===== src/rtl/tlk2711_pkg.sv =====
// Shared TLK2711 link definitions: K-codes, frame header words, RX state
// encoding and status bit positions, used by both the TX and RX blocks.
package tlk2711_pkg;

  localparam logic [7:0] K28_5 = 8'hBC;
  localparam logic [7:0] D5_6  = 8'hC5;
  localparam logic [7:0] K28_2 = 8'h5C;
  localparam logic [7:0] K27_7 = 8'hFB;
  localparam logic [7:0] K29_7 = 8'hFD;
  localparam logic [7:0] K30_7 = 8'hFE;

  localparam logic [7:0] HEAD_0   = 8'hE1;
  localparam logic [7:0] HEAD_1   = 8'h16;
  localparam logic [7:0] HEAD_2   = 8'hEB;
  localparam logic [7:0] HEAD_3   = 8'h90;
  localparam logic [7:0] TX_IND   = 8'h81;
  localparam logic [7:0] FILE_END = 8'h01;

  // 16-bit link words, byte0 in [7:0]
  localparam logic [15:0] COMMA_WORD = {D5_6, K28_5};
  localparam logic [15:0] SOF_WORD   = {K28_2, K27_7};
  localparam logic [15:0] EOF_WORD   = {K29_7, K30_7};
  localparam logic [15:0] HEAD0_WORD = {HEAD_0, HEAD_1};
  localparam logic [15:0] HEAD1_WORD = {HEAD_2, HEAD_3};

  typedef enum logic [3:0] {
    S_IDLE, S_HUNT, S_WAIT_SOF, S_HEAD0, S_HEAD1, S_FSIGN,
    S_FNUM, S_DLEN, S_BODY, S_TAIL, S_EOF, S_DROP
  } rx_state_t;

  localparam int STAT_HDR_ERR   = 0;
  localparam int STAT_K_ERR     = 1;
  localparam int STAT_SEQ_ERR   = 2;
  localparam int STAT_TAIL_ERR  = 3;
  localparam int STAT_OVERFLOW  = 4;
  localparam int STAT_LOST_LOCK = 5;

endpackage


===== src/rtl/tlk2711_rx_fifo.sv =====
// Synchronous first-word-fall-through FIFO; read data is zero while empty.
module tlk2711_rx_fifo #(
  parameter int DEPTH = 16,
  parameter int WIDTH = 73
) (
  input  logic             clk,
  input  logic             rst_n,
  input  logic             i_clear,
  input  logic             i_wr_en,
  input  logic [WIDTH-1:0] i_wr_data,
  input  logic             i_rd_en,
  output logic [WIDTH-1:0] o_rd_data,
  output logic             o_full,
  output logic             o_empty
);

  localparam int AW = $clog2(DEPTH);

  logic [WIDTH-1:0] r_mem [DEPTH];
  logic [AW:0]      r_wr_ptr;
  logic [AW:0]      r_rd_ptr;
  logic             w_wr;
  logic             w_rd;

  assign o_empty = (r_wr_ptr == r_rd_ptr);
  assign o_full  = (r_wr_ptr[AW] != r_rd_ptr[AW]) &&
                   (r_wr_ptr[AW-1:0] == r_rd_ptr[AW-1:0]);
  assign w_wr    = i_wr_en && !o_full;
  assign w_rd    = i_rd_en && !o_empty;
  assign o_rd_data = o_empty ? '0 : r_mem[r_rd_ptr[AW-1:0]];

  // NOTE: storage has no reset; the pointers alone define what is valid.
  always_ff @(posedge clk) begin
    if (w_wr) r_mem[r_wr_ptr[AW-1:0]] <= i_wr_data;
  end

  always_ff @(posedge clk or negedge rst_n) begin
    if (!rst_n) begin
      r_wr_ptr <= '0;
      r_rd_ptr <= '0;
    end else if (i_clear) begin
      r_wr_ptr <= '0;
      r_rd_ptr <= '0;
    end else begin
      if (w_wr) r_wr_ptr <= r_wr_ptr + 1'b1;
      if (w_rd) r_rd_ptr <= r_rd_ptr + 1'b1;
    end
  end

endmodule


===== src/rtl/tlk2711_rx_data.sv =====
// TLK2711 receive framer: comma lock, frame parsing and packing of valid body
// bytes into 64-bit beats for the DMA write path, with sticky error status.
module tlk2711_rx_data
  import tlk2711_pkg::*;
#(
  parameter int DATA_WIDTH  = 64,
  parameter int BODY_WORDS  = 435,
  parameter int LOCK_COMMAS = 16,
  parameter int FIFO_DEPTH  = 16
) (
  input  logic                    clk,
  input  logic                    rst_n,
  input  logic                    i_soft_reset,
  input  logic                    i_rx_enable,
  input  logic [15:0]             i_2711_rxd,
  input  logic                    i_2711_rkmsb,
  input  logic                    i_2711_rklsb,
  input  logic                    i_2711_los,
  output logic                    o_dma_wr_valid,
  output logic [DATA_WIDTH-1:0]   o_dma_wr_data,
  output logic [DATA_WIDTH/8-1:0] o_dma_wr_keep,
  output logic                    o_dma_wr_last,
  input  logic                    i_dma_wr_ready,
  output logic                    o_rx_locked,
  output logic [15:0]             o_rx_frame_cnt,
  output logic [5:0]              o_rx_status,
  output logic                    o_rx_interrupt
);

  localparam int KW = DATA_WIDTH / 8;
  localparam int FW = DATA_WIDTH + KW + 1;
  localparam int IW = $clog2(BODY_WORDS + 1);
  localparam int CW = $clog2(LOCK_COMMAS) + 1;
  localparam logic [15:0] MAX_DLEN  = 16'(2 * BODY_WORDS);
  localparam logic [15:0] TAIL_WORD = 16'(2 * (BODY_WORDS + 3));

  logic [15:0]           r_rxd;
  logic                  r_rkmsb, r_rklsb, r_los;
  rx_state_t             r_state;
  logic [CW-1:0]         r_comma_cnt;
  logic                  r_locked;
  logic [15:0]           r_frame_cnt;
  logic [15:0]           r_exp_fnum;
  logic [5:0]            r_status;
  logic                  r_irq;
  logic                  r_frame_err;
  logic                  r_file_end;
  logic [IW-1:0]         r_keep_words;
  logic                  r_dlen_odd;
  logic [IW-1:0]         r_word_idx;
  logic [DATA_WIDTH-1:0] r_pack_data;
  logic [KW-1:0]         r_pack_keep;
  logic                  r_push;
  logic [DATA_WIDTH-1:0] r_push_data;
  logic [KW-1:0]         r_push_keep;
  logic                  r_push_last;

  logic                  w_comma, w_sof, w_eof, w_kword;
  logic                  w_is_kept, w_last_kept;
  logic [1:0]            w_word_keep;
  logic [DATA_WIDTH-1:0] w_merge_data;
  logic [KW-1:0]         w_merge_keep;
  logic                  w_full, w_empty;
  logic [FW-1:0]         w_rd_data;

  always_ff @(posedge clk or negedge rst_n) begin
    if (!rst_n) begin
      r_rxd   <= '0;
      r_rkmsb <= 1'b0;
      r_rklsb <= 1'b0;
      r_los   <= 1'b0;
    end else if (i_soft_reset) begin
      r_rxd   <= '0;
      r_rkmsb <= 1'b0;
      r_rklsb <= 1'b0;
      r_los   <= 1'b0;
    end else begin
      r_rxd   <= i_2711_rxd;
      r_rkmsb <= i_2711_rkmsb;
      r_rklsb <= i_2711_rklsb;
      r_los   <= i_2711_los;
    end
  end

  assign w_comma = r_rklsb && !r_rkmsb && (r_rxd == COMMA_WORD);
  assign w_sof   = r_rklsb && r_rkmsb && (r_rxd == SOF_WORD);
  assign w_eof   = r_rklsb && r_rkmsb && (r_rxd == EOF_WORD);
  assign w_kword = r_rklsb || r_rkmsb;

  assign w_is_kept   = (r_word_idx < r_keep_words);
  assign w_last_kept = (r_word_idx == r_keep_words - IW'(1));
  assign w_word_keep = (w_last_kept && r_dlen_odd) ? 2'b01 : 2'b11;

  always_comb begin
    // NOTE: defaults first so every path assigns these and no latch is inferred.
    w_merge_data = r_pack_data;
    w_merge_keep = r_pack_keep;
    w_merge_data[{r_word_idx[1:0], 4'b0000} +: 16] = r_rxd;
    w_merge_keep[{r_word_idx[1:0], 1'b0} +: 2]     = w_word_keep;
  end

  always_ff @(posedge clk or negedge rst_n) begin
    if (!rst_n) begin
      r_state      <= S_IDLE;
      r_comma_cnt  <= '0;
      r_locked     <= 1'b0;
      r_frame_cnt  <= '0;
      r_exp_fnum   <= '0;
      r_status     <= '0;
      r_irq        <= 1'b0;
      r_frame_err  <= 1'b0;
      r_file_end   <= 1'b0;
      r_keep_words <= '0;
      r_dlen_odd   <= 1'b0;
      r_word_idx   <= '0;
      r_pack_data  <= '0;
      r_pack_keep  <= '0;
      r_push       <= 1'b0;
      r_push_data  <= '0;
      r_push_keep  <= '0;
      r_push_last  <= 1'b0;
    end else begin
      r_push <= 1'b0;
      r_irq  <= 1'b0;
      // A dropped beat spoils the frame it belongs to.
      if (r_push && w_full) begin
        r_status[STAT_OVERFLOW] <= 1'b1;
        r_frame_err             <= 1'b1;
      end

      if (i_soft_reset) begin
        r_state     <= S_IDLE;
        r_comma_cnt <= '0;
        r_locked    <= 1'b0;
        r_frame_cnt <= '0;
        r_exp_fnum  <= '0;
        r_status    <= '0;
        r_frame_err <= 1'b0;
        r_file_end  <= 1'b0;
        r_word_idx  <= '0;
        r_pack_data <= '0;
        r_pack_keep <= '0;
      end else if (!i_rx_enable) begin
        r_state     <= S_IDLE;
        r_comma_cnt <= '0;
        r_locked    <= 1'b0;
        r_pack_data <= '0;
        r_pack_keep <= '0;
      end else if (r_los && r_state != S_IDLE) begin
        r_state                  <= S_HUNT;
        r_comma_cnt              <= '0;
        r_locked                 <= 1'b0;
        r_status[STAT_LOST_LOCK] <= 1'b1;
        r_pack_data              <= '0;
        r_pack_keep              <= '0;
      end else begin
        case (r_state)
          S_IDLE: begin
            r_state     <= S_HUNT;
            r_comma_cnt <= '0;
          end
          S_HUNT: begin
            if (!w_comma) begin
              r_comma_cnt <= '0;
            end else if (r_comma_cnt == CW'(LOCK_COMMAS - 1)) begin
              r_comma_cnt <= '0;
              r_locked    <= 1'b1;
              r_state     <= S_WAIT_SOF;
            end else begin
              r_comma_cnt <= r_comma_cnt + CW'(1);
            end
          end
          S_WAIT_SOF, S_DROP: begin
            if (w_sof) begin
              r_state     <= S_HEAD0;
              r_frame_err <= 1'b0;
              r_file_end  <= 1'b0;
              r_word_idx  <= '0;
              r_pack_data <= '0;
              r_pack_keep <= '0;
            end else if (r_state == S_DROP) begin
              if (w_eof) r_state <= S_WAIT_SOF;
            end else if (w_kword && !w_comma) begin
              r_status[STAT_K_ERR] <= 1'b1;
            end
          end
          S_HEAD0, S_HEAD1, S_FSIGN, S_FNUM, S_DLEN, S_BODY, S_TAIL: begin
            if (w_kword) begin
              r_status[STAT_K_ERR] <= 1'b1;
              r_state              <= S_DROP;
            end else begin
              case (r_state)
                S_HEAD0: begin
                  if (r_rxd != HEAD0_WORD) begin
                    r_status[STAT_HDR_ERR] <= 1'b1;
                    r_state                <= S_DROP;
                  end else r_state <= S_HEAD1;
                end
                S_HEAD1: begin
                  if (r_rxd != HEAD1_WORD) begin
                    r_status[STAT_HDR_ERR] <= 1'b1;
                    r_state                <= S_DROP;
                  end else r_state <= S_FSIGN;
                end
                S_FSIGN: begin
                  if (r_rxd[7:0] != TX_IND) begin
                    r_status[STAT_HDR_ERR] <= 1'b1;
                    r_state                <= S_DROP;
                  end else begin
                    r_file_end <= (r_rxd[15:8] == FILE_END);
                    r_state    <= S_FNUM;
                  end
                end
                S_FNUM: begin
                  if (r_rxd != r_exp_fnum) begin
                    r_status[STAT_SEQ_ERR] <= 1'b1;
                    r_frame_err            <= 1'b1;
                  end
                  r_exp_fnum <= r_rxd + 16'd1;
                  r_state    <= S_DLEN;
                end
                S_DLEN: begin
                  if (r_rxd > MAX_DLEN) begin
                    r_status[STAT_HDR_ERR] <= 1'b1;
                    r_state                <= S_DROP;
                  end else begin
                    r_keep_words <= IW'(r_rxd >> 1) + IW'(r_rxd[0]);
                    r_dlen_odd   <= r_rxd[0];
                    r_word_idx   <= '0;
                    r_state      <= S_BODY;
                  end
                end
                S_BODY: begin
                  if (w_is_kept) begin
                    if ((&r_word_idx[1:0]) || w_last_kept) begin
                      r_push      <= 1'b1;
                      r_push_data <= w_merge_data;
                      r_push_keep <= w_merge_keep;
                      r_push_last <= w_last_kept;
                      r_pack_data <= '0;
                      r_pack_keep <= '0;
                    end else begin
                      r_pack_data <= w_merge_data;
                      r_pack_keep <= w_merge_keep;
                    end
                  end
                  r_word_idx <= r_word_idx + IW'(1);
                  if (r_word_idx == IW'(BODY_WORDS - 1)) r_state <= S_TAIL;
                end
                default: begin
                  if (r_rxd != TAIL_WORD) begin
                    r_status[STAT_TAIL_ERR] <= 1'b1;
                    r_frame_err             <= 1'b1;
                  end
                  r_state <= S_EOF;
                end
              endcase
            end
          end
          S_EOF: begin
            if (!w_eof) begin
              r_status[STAT_K_ERR] <= 1'b1;
            end else if (!r_frame_err) begin
              r_frame_cnt <= r_frame_cnt + 16'd1;
              if (r_file_end) begin
                r_irq      <= 1'b1;
                r_exp_fnum <= '0;
              end
            end
            r_state <= S_WAIT_SOF;
          end
          default: r_state <= S_IDLE;
        endcase
      end
    end
  end

  tlk2711_rx_fifo #(
    .DEPTH(FIFO_DEPTH),
    .WIDTH(FW)
  ) u_fifo (
    .clk       (clk),
    .rst_n     (rst_n),
    .i_clear   (i_soft_reset),
    .i_wr_en   (r_push),
    .i_wr_data ({r_push_data, r_push_keep, r_push_last}),
    .i_rd_en   (o_dma_wr_valid && i_dma_wr_ready),
    .o_rd_data (w_rd_data),
    .o_full    (w_full),
    .o_empty   (w_empty)
  );

  assign o_dma_wr_valid = !w_empty;
  assign {o_dma_wr_data, o_dma_wr_keep, o_dma_wr_last} = w_rd_data;
  assign o_rx_locked    = r_locked;
  assign o_rx_frame_cnt = r_frame_cnt;
  assign o_rx_status    = r_status;
  assign o_rx_interrupt = r_irq;

endmodule


===== config.mk =====
export PLATFORM = ihp-sg13g2
export DESIGN_NAME = tlk2711_rx_data
export DESIGN_NICKNAME = d
export VERILOG_FILES = /design/src/rtl/tlk2711_pkg.sv /design/src/rtl/tlk2711_rx_fifo.sv /design/src/rtl/tlk2711_rx_data.sv
export SDC_FILE = /design/constraint.sdc
export NUM_CORES = 1
export LEC_CHECK = 0
export BUFFER_PORTS_ARGS = -buffer_cell sg13g2_buf_2
export CORE_MARGIN = 25
export CORE_UTILIZATION = 55
export DETAILED_ROUTE_END_ITERATION = 10
export PLACE_DENSITY = 0.74
export SLEW_MARGIN = 20
export SYNTH_ARGS = -nofsm -noshare
export SYNTH_HDL_FRONTEND = slang
export SYNTH_HIERARCHICAL = 1
export SYNTH_SLANG_ARGS = --single-unit

===== constraint.sdc =====
create_clock -name clk -period 3.8 [get_ports clk]
set_input_delay 0.19 -clock clk [delete_from_list [all_inputs] [get_ports clk]]
set_output_delay 0.19 -clock clk [all_outputs]
set_load 0.1 [all_outputs]

# After elaboration in Yosys (flattened, before gate mapping)
# Memory sizes are Yosys's and may differ from the RTL's.
# Index checks and enable logic that the tools add are counted.
[op_classes]
n_addsub = 10
n_lt_le_gt_ge = 2
n_eq_ne = 63
shifts = 4
muxes = 143
bitwise = 4
reduce_logical = 55
[op_table]
columns = ["op", "count"]
rows = [
  ["$mux W64", 8],
  ["$mux W16", 15],
  ["$pmux W64 S2", 1],
  ["$mux W73", 1],
  ["$bwmux W64", 1],
  ["$mux W4", 16],
  ["$mux W8", 8],
  ["$shift A16 B8 Y64 const A", 1],
  ["$shiftx A16 B8 Y64", 1],
  ["$mux W1", 61],
  ["$mux W9", 6],
  ["$ne A3 B3 Y1 const B", 17],
  ["$mux W5", 9],
  ["$pmux W9 S2", 2],
  ["$add A16 B1 Y16 const B", 2],
  ["$eq A16 B16 Y1 const B", 2],
  ["$ne A16 B16 Y1 const B", 2],
  ["$pmux W16 S2", 1],
  ["$ne A5 B5 Y1 const B", 6],
  ["$pmux W4 S6", 1],
  ["$reduce_and A8 Y1", 3],
  ["$reduce_bool A2 Y1", 11],
  ["$reduce_and A7 Y1", 3],
  ["$pmux W4 S5", 1],
  ["56 further kinds", 102],
]
[word_totals]
register_bits = 245
ram_bits = 1168
inputBits = 24
out_inout_bits = 98
memories = 1
[mem_list]
columns = ["name", "depth", "width", "read_ports", "rd_clocked_by_memory_dff", "wr", "line_no", "text"]
rows = [
  ["u_fifo.r_mem", 16, 73, 1, 0, 1, "tlk2711_rx_fifo.sv:19", "logic [WIDTH-1:0] r_mem [DEPTH];"],
]

# Logic depth before layout (Yosys ltp)
# Gate-level depths: netlist of run 1.
[depth]
word_depth = 14
depth_mapped = 12
ltp_nobuf = 7

# Cells and area by module
# Netlist of run 1, hierarchy kept.
[by_module_without_submodules]
columns = ["module", "n_inst", "cells_each", "area_per_inst_um2", "seq_area_each_um2"]
rows = [
  ["tlk2711_rx_fifo", 1, 3914, 102549.4, 57708.8],
  ["tlk2711_rx_data", 1, 1262, 22441.0, 11512.4],
]

# Least setup slack after synthesis of run 1
# No wires, ideal clock.
[synth_timing]
path_kind = "reg-to-output"
from = "register u_fifo.r_rd_ptr[0]"
to = "output port o_dma_wr_data[11]"
arrival_ps = 1911
required_ps = 3610
setup_slack_ps = 1699
stages_incl_launch_ff = 9
n_path_buf = 4
path_cell_list = "dfrbpq_1 -> buf_4 -> buf_4 -> buf_4 -> buf_2 -> o21ai_1 -> a221oi_1 -> a22oi_1 -> nor3_1"
[synth_between]
elab_chain_cells = 2
word_cells_on_any_way = 3
classes_between = "1 x eq/ne; 1 x mux; 1 x memory"
[synth_rtl]
columns = ["item", "line_no", "text"]
rows = [
  ["start, declared", "tlk2711_rx_fifo.sv:21", "logic [AW:0] r_rd_ptr;"],
  ["start signal, assigned", "tlk2711_rx_fifo.sv:46", "if (w_rd) r_rd_ptr <= r_rd_ptr + 1'b1;"],
  ["$mem_v2 Z16 W73 / $eq A5 B5 Y1 (equally long branches)", "--", ""],
  ["$mux W73 (*)", "tlk2711_rx_fifo.sv:30", "assign o_rd_data = o_empty ? '0 : r_mem[r_rd_ptr[AW-1:0]];"],
  ["end, declared", "tlk2711_rx_data.sv:20", "output logic [DATA_WIDTH-1:0] o_dma_wr_data,"],
]
# Every way passes the cells marked *; elsewhere a longest branch is shown, timed or not.

# Worst setup path after layout of run 1
[layout_timing]
from = "register u_fifo.r_rd_ptr[2]"
to = "output port o_dma_wr_data[63]"
# The elaborated chain is that of the path after synthesis.

==> results.md, run 1 <==
- The final weighted congestion in routability-driven placement is 0.483.
- The hold violation total from the final report came to 0.
- The worst slack after detailed placement is 1.06 ns.
- The max-capacitance violation count is 0.
- The first global-routing pass estimated about 360000 um of wire.
- The number of clock sinks is between 1000 and 1500.
- The well-tap cell count is 0.
- After the first detailed-routing iteration, the DRC count stood at 2582.
- The maximum frequency from static timing analysis is 0.310 GHz.
- The number of instances in the synthesized netlist is 5176.
- The part of the cycle the worst path needs is 84.8%.
- The remaining antenna violation count after routing is 0.
- After detailed routing, the average wire length per cell comes to about 35 um.
- The mux contribution to synthesized area is roughly 25%.
- The setup fix buffers added after clock tree synthesis is 0.
- The checks that failed: max-fanout violations.
- TritonCTS built the clock tree.
- The average vias per placed instance is ~6.4.
- The largest fanout of any net on the critical path is 8.
- The share of total power dissipated in sequential elements is between 50% and 60%.
- At the end of the flow, the number of nets in the layout was roughly 6900.
- The effective utilization at floorplan is 55.6%.
- The final number of setup-violating endpoints is 0.
- After clock tree synthesis, the clock-pin slew on the worst setup and hold paths is 0.02 ns.
- Across every metal layer, demand over resource in global routing totals between 10% and 20%.
- The average cell area after synthesis is 24.1 um^2.
- The half-perimeter wire length after detailed placement is 178000 um.
- The synthesized netlist devotes 0.720% of its cell area to XOR and XNOR gates.
- The number of buffers on the longest clock path is 4.
- In this run the count of I/O pins placed on the die edge is 122.
- The synthesized netlist devotes 6.18% of its cell area to compound gates.
- Setup total negative slack on the finished layout was measured at 0 ns.
- The static power due to leakage is 6120 nW.
- The core outline area is 225000 um^2.
- Before antenna repair, the detailed router went through 5 iterations.
- The die extent in x is about 530 um.
- The number of H-tree levels is 5.
- After synthesis, the largest family of logic cells by area is multiplexers.
- The total placed cells including tap cells is 6618.
- The critical path required time is 3.61 ns.
- The worst pin sits at a relative slew slack of roughly 56%.
- The insertion delay to the later sink of the worst-skew pair is 0.43 ns.
- Wires add up to around 240000 um.
- The post-route worst setup slack is 0.577 ns.
- The post-route clock skew is 0.0121 ns.
- The area of the die is 277000 um^2.
- The portion of total power attributed to combinational logic is 1.0%.
- The number of unique standard cell types used by synthesis is 39.
- The clock power share is 40.2%.
- The initial antenna violation count is 1.
- The count of warnings emitted by yosys is 4.
- The power per unit of standard cell area is ~240 nW/um^2.
- The tightest min-delay check is of the input pin to flip-flop type.
- The cell at the root of the clock tree is sg13g2_buf_16.
- The area growth from synthesis to layout is 14.8%.
- The leftover overflow at the end of global routing is 0.
- For this design the total switching power over the nets is 4.86 mW.
- The vertical extent of the die is 527 um.
- The max-fanout violation count is 1.
- The switching power share of the total is 14.1%.
- The transition time of the tightest slew-check pin is 1.09 ns.
- The internal power of the cells totals 29.5 mW.
- The floorplan has 125 rows.
- Counting flops and latches in the post-synthesis netlist gives ~1400.
- The highest ir drop seen on vdd is 0.00809 V.
- The smallest hold slack is 0.227 ns.
- The portion of the post-synthesis area used by sequential elements is between 50% and 60%.
- The antenna diode count is 0.
- The number of input and output port buffers inserted is 121.
- The final cell count without fillers is between 6000 and 7000.
- The final critical path time including I/O delays and setup is 3.22 ns.
- The pin count of the biggest net entering global routing is 17.
- The number of pins exceeding their max-slew limit in the final report is 0.
- The final routed DRC violation total is 0.
- The simple-gate share of the synthesized area is 5.67%.
- Summing over every cut layer, the via total after detailed routing is 43700.
- The launching element type of the critical path is a flip-flop.
- The proportion of layout cells with a drive suffix above 1 is 6.63%.
- The number of global-route vias before repair is 45900.
- The netlist area before placement is between 100000 and 150000 um^2.
- The worst setup path is captured at an output port.
- Setup repair after global routing left no endpoint under its margin.
- At the worst endpoint, the arrival time is 3.03 ns.
- The run finished, with violations left.
- Buffers inserted during clock tree synthesis total 226.
- The critical path class is flip-flop to output port.
## synthesized netlist by cell type, drive strengths merged
| master | number | area [um^2] |
|---|---|---|
| o21ai | 463 | 4200 |
| dfrbpq | 1413 | 69200 |
| nor2 | 121 | 889 |
| nor4 | 22 | 294 |
| or3 | 4 | 50.8 |
| nor2b | 69 | 626 |
| or4 | 4 | 58.1 |
| and2 | 8 | 72.6 |
| a21oi | 133 | 1220 |
| buf | 567 | 8660 |
| and4 | 3 | 43.5 |
| a22oi | 96 | 1040 |
| nand2 | 121 | 893 |
| nand4 | 31 | 337 |
| nand3 | 45 | 408 |
| mux4 | 176 | 6710 |
| and3 | 41 | 521 |
| nor3 | 53 | 517 |
| or2 | 25 | 227 |
| a21o | 21 | 267 |
| nand3b | 5 | 63.5 |
| mux2 | 1346 | 24400 |
| tiehi | 1 | 7.26 |
| nand2b | 230 | 2090 |
| xnor2 | 28 | 406 |
| xor2 | 34 | 494 |
| inv | 48 | 270 |
| a221oi | 68 | 987 |
## power groups by stage
stage               registers (mW)  logic, mW  clock network (mW)
detailed placement            20.4      0.301                   0
finish                        20.2      0.343                13.8
global placement              20.4      0.298                   0
global route                  20.2      0.387                14.4
CTS                           20.2      0.316                13.8
floorplan                     20.3      0.218                   0
## sequential cells by signal, indices dropped and copies added, names as in the netlist, 4 cells and up
name and cells:
u_fifo/r_mem 1168, r_pack_data 64, r_push_data 64, o_rx_frame_cnt 16
r_exp_fnum 16, r_rxd 16, r_keep_words 9, r_word_idx 9
r_pack_keep 8, r_push_keep 8, o_rx_status 6, r_comma_cnt 5
u_fifo/r_rd_ptr 5, u_fifo/r_wr_ptr 5, r_state 4
## worst max-delay path: stages, from the launching register on
cell and delay [ns]:
sg13g2_dfrbpq_1 0.23, sg13g2_buf_1 0.29, sg13g2_inv_2 0.07, sg13g2_buf_1 0.23, sg13g2_nor2_1 0.36, sg13g2_buf_2 0.28, sg13g2_buf_1 0.40, sg13g2_a221oi_1 0.21
sg13g2_o21ai_1 0.13, sg13g2_a21oi_1 0.23, sg13g2_buf_16 0.16
## routing by layer
metal   wire [um]  global-route usage [%]
Metal5        187                       0
Metal3     112000                    18.6
Metal4       6240                   0.193
Metal2     123000                    25.5
## what timing repair did
item,in CTS,in global routing
hold buffers,23,0
hold endpoints to repair,25,0
gates resized for setup,0,0
## final timing paths
kind	endpoint	slack (ns)	cells after the start	from
worst max register to register	u_fifo/r_mem[4][38]$_DFFE_PP_	1.14	8	u_fifo/r_wr_ptr[0]$_DFFE_PN0P_
worst max-delay path	o_dma_wr_data[63]	0.58	10	u_fifo/r_rd_ptr[2]$_DFFE_PN0P_
worst min register to register	r_pack_data[55]$_DFFE_PN0P_	0.27	1	r_pack_data[55]$_DFFE_PN0P_
max in group asynchronous	r_push_data[8]$_DFFE_PN0P_	2.21	7	rst_n
min in group asynchronous	r_pack_data[28]$_DFFE_PN0P_	0.40	2	rst_n
worst min-delay path	u_fifo/r_rd_ptr[0]$_DFFE_PN0P_	0.23	5	i_dma_wr_ready
## cells in the final DEF, fill, tap and decap left out, types with 117 or more instances in the layout
cell type        count
sg13g2_nor2_1      118
sg13g2_dfrbpq_1   1413
sg13g2_buf_1       651
sg13g2_o21ai_1     463
sg13g2_mux4_1      176
sg13g2_nand2_1     117
sg13g2_tiehi      1168
sg13g2_mux2_1     1346
sg13g2_buf_16      263
sg13g2_a21oi_1     130
sg13g2_buf_2       153
sg13g2_nand2b_1    230
## cell families after synthesis
group | Yosys count
AOI/OAI and AO/OA | 781
xor gates and xnor gates | 62
other | 1
DFF | 1413
buffers and inverters | 615
muxes | 1522
and+or+nand+nor | 782
## final cells by class
type / count / area [um^2]
Multi-Input combinational cell: 3147 / 46800
Clock buffer: 242 / 11000
Timing Repair Buffer: 865 / 7790
Inverter: 48 / 270
Fill cell: 10000 / 81400
Tie cell: 1168 / 8480
Sequential cell: 1413 / 69200
## stage by stage
stage | utilization [%] | instance area (um^2) | total power, mW
after floorplan | - | 133000 | 20.6
after global placement | 58.8 | 132000 | 20.7
after detailed placement | 58.8 | 132000 | 20.7
after CTS | 63.8 | 144000 | 34.3
after global routing | 63.8 | 144000 | 34.9
final | 63.8 | 144000 | 34.3
(Power assumes the default switching activity.)
==> run 2, diff against run 1 <==
==> constraint.sdc (replaced) <==
create_clock -name clk -period 3.2 [get_ports clk]
set_input_delay 0.16 -clock clk [delete_from_list [all_inputs] [get_ports clk]]
set_output_delay 0.16 -clock clk [all_outputs]
set_load 0.1 [all_outputs]
==> run 2 against run 1 <==
  * The run still ends with max-fanout violations unresolved
  * Via count grew 0.49%
  * Clock-buffer cell count decreased by 1
  * Sequential cell count is the same
  * Critical path type unchanged
  * Critical endpoint is now o_dma_wr_data[43]
==> results.md, run 2 (synthesis results as in run 1) <==
- Setup repair after global routing left no endpoint under its margin.
- The final routed DRC violation total came to 0 (unchanged).
- The part of the cycle the worst path needs is 90.7%.
- The sequential share of power is 58.8% (about the same).
- Timing would allow up to 0.345 GHz.
- The final critical path time including I/O delays and setup is 2.90 ns.
- The number of placement rows is 125 (unchanged).
- The startpoint identified for the worst register-to-register timing path is r_state[3]$_DFFE_PN0P_.
- The net switching component of the power is 5.77 mW (+19%).
- The number of H-tree levels came to 5 (unchanged).
- The wire length of the first global-routing pass is 361000 um (+0.80%).
- The clock-pin transition on the worst setup and hold timing paths is 0.02 ns (about the same).
- The initial DRC count is 2626 (+1.7%).
- The wire length reported by the detailed router is 244000 um (+0.81%).
- The end of the worst register-to-register path is r_pack_data[28]$_DFFE_PN0P_.
- The area growth from synthesis to layout is 16.1%.
- The run finished, with violations left.
- The TritonCTS buffer count is 226 (unchanged).
- The all-layer global routing usage was 11.0% (+0.10 points).
- The number of fill cells in the layout is 9952 (-0.96%).
- The hold violation total from the final report is 0 (unchanged).
- The worst setup path is launched from a flip-flop.
- The half-perimeter wire length after detailed placement is 180000 um (+1.0%).
- The pin count of the biggest net entering global routing came to 17 (unchanged).
- The proportion of layout cells with a drive suffix above 1 was 6.89% (+0.27 points).
- The setup fix buffers added after clock tree synthesis is 0 (unchanged).
- STA classifies the critical path endpoint as an output port.
- The class of the tightest hold or removal check is input pin to flip-flop.
- The setup slack of the most critical reg-to-reg path is 0.62 ns (-0.52 ns).
- The number of pins exceeding their max-slew limit in the final report is 0 (unchanged).
- The final weighted congestion in routability-driven placement was 0.482 (-0.25%).
- The number of ports placed on the die boundary is 122 (unchanged).
- The cell internal power dissipation came to 35.0 mW (+19%).
- The storage element area is 69200 um^2 (unchanged).
- The well-tap cell count is 0 (unchanged).
- The post-route clock skew was 0.0116 ns (-0.000418 ns).
- The transition time of the tightest slew-check pin is 1.01 ns (-0.0793 ns).
- The leftover overflow at the end of global routing is 0 (unchanged).
- The portion of total power attributed to combinational logic was 1.0% (about the same).
- The vertical extent of the die came to 527 um (unchanged).
- The data arrival time of the critical path came to 2.74 ns (-0.29 ns).
- The core outline area is 225000 um^2 (unchanged).
- The cell at the root of the clock tree is sg13g2_buf_16.
- The remaining antenna violation count after routing is 0 (unchanged).
- The Metal3 routed wirelength is 112000 um (-0.37%).
- The via count is 44000 (+0.49%).
- The static power due to leakage is 6070 nW (-0.79%).
- The die extent in x was 527 um (unchanged).
- The effective utilization at floorplan is 55.6% (unchanged).
- The total negative slack is 0 ns (unchanged).
- The area of combinational cells with multiple inputs is 46800 um^2 (about the same).
- The worst slew slack as a fraction of its limit is 59.6% (+3.2 points).
- The routed length per instance is 35.3 um (+0.49%).
- The final reports fail on max-fanout violations.
- The number of buffers on the longest clock path is 4 (unchanged).
- Tracing the worst setup path back leads to its startpoint at u_fifo/r_rd_ptr[0]$_DFFE_PN0P_.
- The detailed-router iteration count before antenna repair is 5 (unchanged).
- The number of global-route vias before repair is 46000 (+0.15%).
- The number of clock sinks is 1413 (unchanged).
- In this run the worst setup path terminates at o_dma_wr_data[43].
- The largest fanout of any net on the critical path came to 8 (unchanged).
- The net total in the final layout is 6913 (+0.29%).
- The leading cell type in the layout, fill and taps excluded is sg13g2_dfrbpq_1.
- The worst reg2reg path depth is 10 (+2).
- The number of input and output port buffers inserted is 121 (unchanged).
- The power per unit of standard cell area is 281 nW/um^2 (+17%).
- The max-fanout violation count is 1 (unchanged).
- TritonCTS built the clock tree.
- The final number of setup-violating endpoints came to 0 (unchanged).
- The Metal4 wire length is 6860 um (+9.9%).
- In the layout the commonest cells are 1413 x sg13g2_dfrbpq_1, 1346 x sg13g2_mux2_1, 1168 x sg13g2_tiehi, 649 x sg13g2_buf_1, 463 x sg13g2_o21ai_1.
- The highest ir drop seen on vdd is 0.0109 V (+34%).
- The area of the die came to 277000 um^2 (unchanged).
- The number of flip-flops under the largest register name is 1168 (unchanged).
- The critical path class is flip-flop to output port.
- The smallest hold slack came to 0.221 ns (-0.00606 ns).
- The clock power share is 40.2% (about the same).
- The critical path required time is 3.04 ns (-0.57 ns).
- The max-capacitance violation count is 0 (unchanged).
- The insertion delay to the later sink of the worst-skew pair is 0.43 ns (about the same).
- The post-route core utilization is 64.5% (+0.71 points).
- The initial antenna violation count came to 0 (-1).
- The antenna diode count came to 0 (unchanged).
- The average vias per placed instance is 6.37 (+0.17%).
- The post-route Metal2 wirelength is 125000 um (+1.3%).
- The switching power share of the total is 14.1% (about the same).
[run 2: power by group through the flow]
stage / Sequential, mW / Combinational (mW) / Clock [mW]
final: 24.0 / 0.411 / 16.4
after global routing: 24.0 / 0.463 / 17.0
after CTS: 24.0 / 0.379 / 16.4
after detailed placement: 24.2 / 0.359 / 0
after global placement: 24.2 / 0.355 / 0
after floorplan: 24.2 / 0.259 / 0
[run 2: metrics by stage]
stage | power (mW) | setup WS (ns) | cells | cell area (um^2)
finish | 40.8 | 0.298 | 6905 | 145000
global route | 41.5 | 0.00614 | 6905 | 145000
CTS | 40.8 | 0.0918 | 6905 | 145000
detailed placement | 24.5 | 0.685 | 6636 | 134000
global placement | 24.5 | 0.659 | 6636 | 134000
floorplan | 24.4 | 1.13 | 6343 | 133000
[run 2: per-layer routing]
metal | GRT usage (%) | share of wire (%)
Metal3 | 18.5 | 46
Metal2 | 26.0 | 51
Metal4 | 0.179 | 2.8
Metal5 | 0.0145 | 0.12
[run 2: cell type report]
| cell class | instances | area share, % |
|---|---|---|
| multi-input combinational | 3147 | 32.3 |
| tie | 1168 | 5.84 |
| timing repair buffer | 885 | 6.47 |
| sequential | 1413 | 47.7 |
| clock buffer | 241 | 7.53 |
| inverter | 48 | 0.186 |
| clock inverter | 3 | 0.0113 |
[run 2: worst min path at each step]
stage	start	end	slack [ns]	depth (start not counted)
after floorplan	i_2711_los	r_los$_DFF_PN0_	0.25	1
after global placement	r_pack_keep[6]$_DFFE_PN0P_	r_pack_keep[6]$_DFFE_PN0P_	0.26	1
after detailed placement	r_pack_keep[6]$_DFFE_PN0P_	r_pack_keep[6]$_DFFE_PN0P_	0.27	1
after CTS	i_dma_wr_ready	u_fifo/r_rd_ptr[0]$_DFFE_PN0P_	0.12	5
after global routing	i_2711_rxd[5]	r_rxd[5]$_DFF_PN0_	0.12	3
final	i_dma_wr_ready	u_fifo/r_rd_ptr[0]$_DFFE_PN0P_	0.22	5
[run 2: worst max-delay path, stage by stage (launching register included)]
cell and delay, ns:
sg13g2_dfrbpq_1 0.31, sg13g2_buf_8 0.16, sg13g2_buf_1 0.18, sg13g2_buf_1 0.31
sg13g2_buf_1 0.24, sg13g2_buf_1 0.20, sg13g2_buf_1 0.21, sg13g2_nand2b_1 0.09
sg13g2_o21ai_1 0.05, sg13g2_a221oi_1 0.12, sg13g2_a22oi_1 0.12, sg13g2_a21oi_1 0.18
sg13g2_buf_16 0.14
[run 2: what timing repair did]
action / CTS / global route
setup endpoints to repair: 0 / 2
gates resized for setup: 0 / 2
hold endpoints to repair: 35 / 0
hold buffers: 25 / 0
==> run 3, diff against run 2 <==
--- a/config.mk
+++ b/config.mk
@@ -5,6 +5,7 @@
 export SDC_FILE = /design/constraint.sdc
 export NUM_CORES = 1
 export LEC_CHECK = 0
+export ABC_AREA = 1
 export BUFFER_PORTS_ARGS = -buffer_cell sg13g2_buf_2
 export CORE_MARGIN = 25
 export CORE_UTILIZATION = 55
==> run 3 against run 2 <==
  * Power grew 0.59%
  * Register-to-register slack worse by 0.04 ns
  * Die area is 11% higher
  * The flow still finishes with violations (max-fanout violations)
  * Critical path type unchanged
  * Via count rose by 55%
  * First-iteration DRC count is 110% higher
  * Highest routed layer unchanged
  * Utilization fell by 1.7 points
  * Hold slack got worse by 0.080 ns
==> results.md, run 3 <==
- The area growth from synthesis to layout is 13.4%.
- The all-layer global routing usage is 13.6% (+2.6 points).
- The worst hold path belongs to the class input pin to flip-flop.
- The power per unit of standard cell area is 258 nW/um^2 (-8.3%).
- The proportion of layout cells with a drive suffix above 1 is 9.87% (+3.0 points).
- The largest fanout of any net on the critical path is 8 (unchanged).
- The area of the die is 308000 um^2 (+11%).
- The net total in the final layout came to 10900 (+58%).
- The part of the cycle the worst path needs is 90.5% (-0.16 points).
- Clock tree synthesis selected as its root buffer the cell sg13g2_buf_16.
- The transition time of the tightest slew-check pin is 1.37 ns (+0.357 ns).
- The total placed cells including tap cells is 10700 (+61%).
- The well-tap cell count was 0 (unchanged).
- The most critical setup path has its startpoint at u_fifo/r_rd_ptr[1]$_DFFE_PN0P_.
- The Metal3 routed wirelength is 151000 um (+35%).
- Setup repair after global routing left no endpoint under its margin.
- The clock-pin transition on the worst setup and hold timing paths came to 0.03 ns (about the same).
- The vertical extent of the die is 555 um (+5.4%).
- The final reports fail on max-fanout violations.
- The final cell area excluding filler cells came to 159000 um^2 (+9.7%).
- The worst slew slack as a fraction of its limit is 45.3% (-14 points).
- The post-route Metal2 wirelength is 161000 um (+29%).
- The flip-flop and latch count after synthesis came to 1413 (unchanged).
- The count of warnings emitted by yosys came to 4 (unchanged).
- The mux contribution to synthesized area was 0% (-25 points).
- The leading cell type in the layout, fill and taps excluded is sg13g2_nand2_1.
- The post-synthesis compound-gate area fraction is 5.01% (-1.2 points).
- The final routed DRC violation total is 0 (unchanged).
- The via count is 68100 (+55%).
- The max-fanout violation count is 1 (unchanged).
- The pin count of the biggest net entering global routing is 17 (unchanged).
- The net switching component of the power is 5.97 mW (+3.6%).
- The area of combinational cells with multiple inputs came to 55800 um^2 (+19%).
- The clock power share is 40.4% (+0.2 points).
- Ranked by total cell area, the synthesized netlist is headed by sg13g2_dfrbpq_1 49%, sg13g2_nand2_1 12%, sg13g2_nand3_1 12%, sg13g2_nand2_2 4.4%, sg13g2_buf_8 3.5%.
- The run finished, with violations left.
- The worst setup path is launched from a flip-flop.
- The number of ports placed on the die boundary was 122 (unchanged).
- The simple-gate share of the synthesized area is 34.4% (+29 points).
- The setup fix buffers added after clock tree synthesis came to 0 (unchanged).
- The antenna diode count is 0 (unchanged).
- The TritonCTS buffer count is 226 (unchanged).
- The initial DRC count came to 5398 (+110%).
- The number of instances in the synthesized netlist was 9032 (+74%).
- The top routing layer in use is Metal5.
- The wire length of the first global-routing pass is 501000 um (+39%).
- The most used flip-flop cell after synthesis is sg13g2_dfrbpq_1.
- The number of fill cells in the layout is 12900 (+29%).
- The average vias per placed instance was 6.23 (-2.2%).
- The portion of total power attributed to combinational logic is 1.1% (about the same).
- The effective utilization at floorplan is 55.4% (-0.18 points).
- The number of input and output port buffers inserted came to 121 (unchanged).
- The sequential share of power is 58.5% (-0.3 points).
- The critical register-to-register path startpoint is u_fifo/r_wr_ptr[2]$_DFFE_PN0P_.
- In the layout the commonest cells are 2417 x sg13g2_nand2_1, 1817 x sg13g2_nand3_1, 1413 x sg13g2_dfrbpq_1, 1168 x sg13g2_tiehi, 1121 x sg13g2_buf_1.
- The worst slack after detailed placement is 0.519 ns (-0.166 ns).
- The detailed-router iteration count before antenna repair is 6 (+1).
- The worst register-to-register path ends at u_fifo/r_mem[7][65]$_DFFE_PP_.
- The number of global-route vias before repair is 66600 (+45%).
- The storage element area came to 69200 um^2 (unchanged).
- The final number of setup-violating endpoints is 0 (unchanged).
- The xor/xnor cell area share of the yosys netlist is 0.341% (-0.38 points).
- The combinational family with the most area after synthesis is simple AND/OR/NAND/NOR gates.
- The worst hold path terminates at u_fifo/r_rd_ptr[0]$_DFFE_PN0P_.
- The leftover overflow at the end of global routing is 0 (unchanged).
- The initial antenna violation count is 0 (unchanged).
- The routed length per instance is 30.7 um (-13%).
- The worst setup path is captured at an output port.
- The total negative slack came to 0 ns (unchanged).
- The setup slack of the most critical reg-to-reg path is 0.58 ns (-0.04 ns).
- The area share of the largest cell type after synthesis was 49.3% (-6.1 points).
- The insertion delay to the later sink of the worst-skew pair came to 0.44 ns (about the same).
- The number of clock sinks is 1413 (unchanged).
- The core outline area was 254000 um^2 (+13%).
- The final weighted congestion in routability-driven placement was 0.501 (+4.0%).
- The number of pins exceeding their max-slew limit in the final report is 0 (unchanged).
- The number of H-tree levels is 5 (unchanged).
- The number of placement rows is 133 (+6.4%).
- The cell count of the worst hold path is 4 (-1).
- The post-route clock skew is 0.0137 ns (+0.00206 ns).
- The number of flip-flops under the largest register name came to 1168 (unchanged).
- The worst min-delay path startpoint is i_dma_wr_ready.
- The switching power share of the total was 14.6% (+0.42 points).
- The max-capacitance violation count is 0 (unchanged).
- The average cell area after synthesis is 15.6 um^2 (-36%).
- Summed over all instances, the cell type with the most area after synthesis is sg13g2_dfrbpq_1.
- The wire length reported by the detailed router is 335000 um (+37%).
- The netlist area before placement is 140000 um^2 (+12%).
- The post-layout total power is 41.0 mW (+0.59%).
- The Metal4 wire length is 22000 um (+220%).
- The number of buffers on the longest clock path is 4 (unchanged).
- The data arrival time of the critical path is 2.74 ns (about the same).
- The remaining antenna violation count after routing is 0 (unchanged).
- The number of unique standard cell types used by synthesis is 34 (-13%).
- The worst reg2reg path depth is 6 (-4).
- The post-route worst setup slack came to 0.304 ns (+0.00521 ns).
- The instance area at placement is 148000 um^2 (+10%).
- The critical path required time is 3.04 ns (about the same).
- The commonest cells after synthesis are 2417 x sg13g2_nand2_1, 1817 x sg13g2_nand3_1, 1413 x sg13g2_dfrbpq_1.
- The maximum frequency from static timing analysis is 0.345 GHz (+0.18%).
- The highest ir drop seen on vdd is 0.0200 V (+84%).
- The clock tree from TritonCTS is done.
- The most common cell in the synthesized netlist is sg13g2_nand2_1.
- The static power due to leakage is 6820 nW (+12%).
- The final critical path time including I/O delays and setup is 2.90 ns (-0.00521 ns).
- The hold violation total from the final report came to 0 (unchanged).
- The setup path with the least slack is of type flip-flop to output port.
- The half-perimeter wire length after detailed placement is 249000 um (+38%).
- The die extent in x is 555 um (+5.4%).
- The final cell count without fillers is 10900 (+58%).
- The portion of the post-synthesis area used by sequential elements is 49.3% (-6.1 points).
- The cell internal power dissipation is 35.0 mW (about the same).
==> run 3: cell types whose count changed in the layout (fill, tap and decap cells not counted), moves of 189 or more <==
cell	delta
sg13g2_nand2_2	+558
sg13g2_nand3_1	+1772
sg13g2_o21ai_1	-189
sg13g2_a21oi_1	+230
sg13g2_mux2_1	-1346
sg13g2_nand2b_1	+307
sg13g2_buf_1	+472
sg13g2_nand2_1	+2300
==> run 3: worst max-delay path by stage <==
stage,cells after the start,endpoint,slack (ns)
after CTS,12,o_dma_wr_data[58],0.20
after floorplan,11,o_dma_wr_data[8],1.53
after detailed placement,6,u_fifo/r_mem[7][63]$_DFFE_PP_,0.52
after global placement,6,u_fifo/r_mem[7][66]$_DFFE_PP_,0.59
after global routing,12,o_dma_wr_data[58],0.003
final,12,o_dma_wr_data[58],0.30
==> run 3: timing repair <==
item,in CTS,in global routing
setup endpoints to repair,0,1
hold buffers,33,0
endpoints found under the hold margin,26,0
gates resized for setup,0,1
==> run 3: critical path, cell delays in order, from the launching register on <==
cell and delay (ns):
sg13g2_dfrbpq_1 0.22, sg13g2_inv_2 0.07, sg13g2_buf_1 0.20, sg13g2_buf_1 0.21, sg13g2_buf_1 0.22, sg13g2_buf_1 0.23, sg13g2_buf_1 0.25, sg13g2_buf_1 0.22
sg13g2_nand3_1 0.13, sg13g2_nand3_1 0.06, sg13g2_nand3_1 0.10, sg13g2_a21oi_1 0.23, sg13g2_buf_16 0.15
==> run 3: per-stage QoR <==
stage | utilization [%] | hold slack (ns)
after floorplan | - | 0.246
after global placement | 58.2 | 0.255
after detailed placement | 58.2 | 0.258
after CTS | 62.8 | 0.0497
after global routing | 62.8 | 0.0736
final | 62.8 | 0.141
==> run 3: area by class of cell <==
| class | instances | area share (%) |
|---|---|---|
| inverter | 247 | 0.883 |
| sequential | 1413 | 43.5 |
| tie | 1168 | 5.32 |
| clock buffer | 242 | 6.88 |
| multi-input combinational | 6492 | 35.0 |
| timing repair buffer | 1368 | 8.38 |
==> run 3: cell families after synthesis <==
kind of cell              count (synthesis)
other                                     1
AOI/OAI and AO/OA                       749
DFF                                    1413
buffers and inverters                  1126
and+or+nand+nor                        5710
xor gates and xnor gates                 33
==> run 3: per-layer routing <==
metal | global-route usage [%] | vias up
Metal5 | 0.0184 | -
Metal4 | 0.643 | 63
Metal3 | 22.2 | 3125
Metal2 | 32.4 | 31800
Metal1 | - | 33100
==> run 3: power groups by stage <==
stage	clock network, mW	logic, mW	registers (mW)
2_1_floorplan	0	0.313	24.2
3_3_place_gp	0	0.397	24.2
3_5_place_dp	0	0.403	24.2
4_1_cts	16.5	0.430	24.0
5_1_grt	17.2	0.521	24.0
6_report	16.6	0.464	24.0
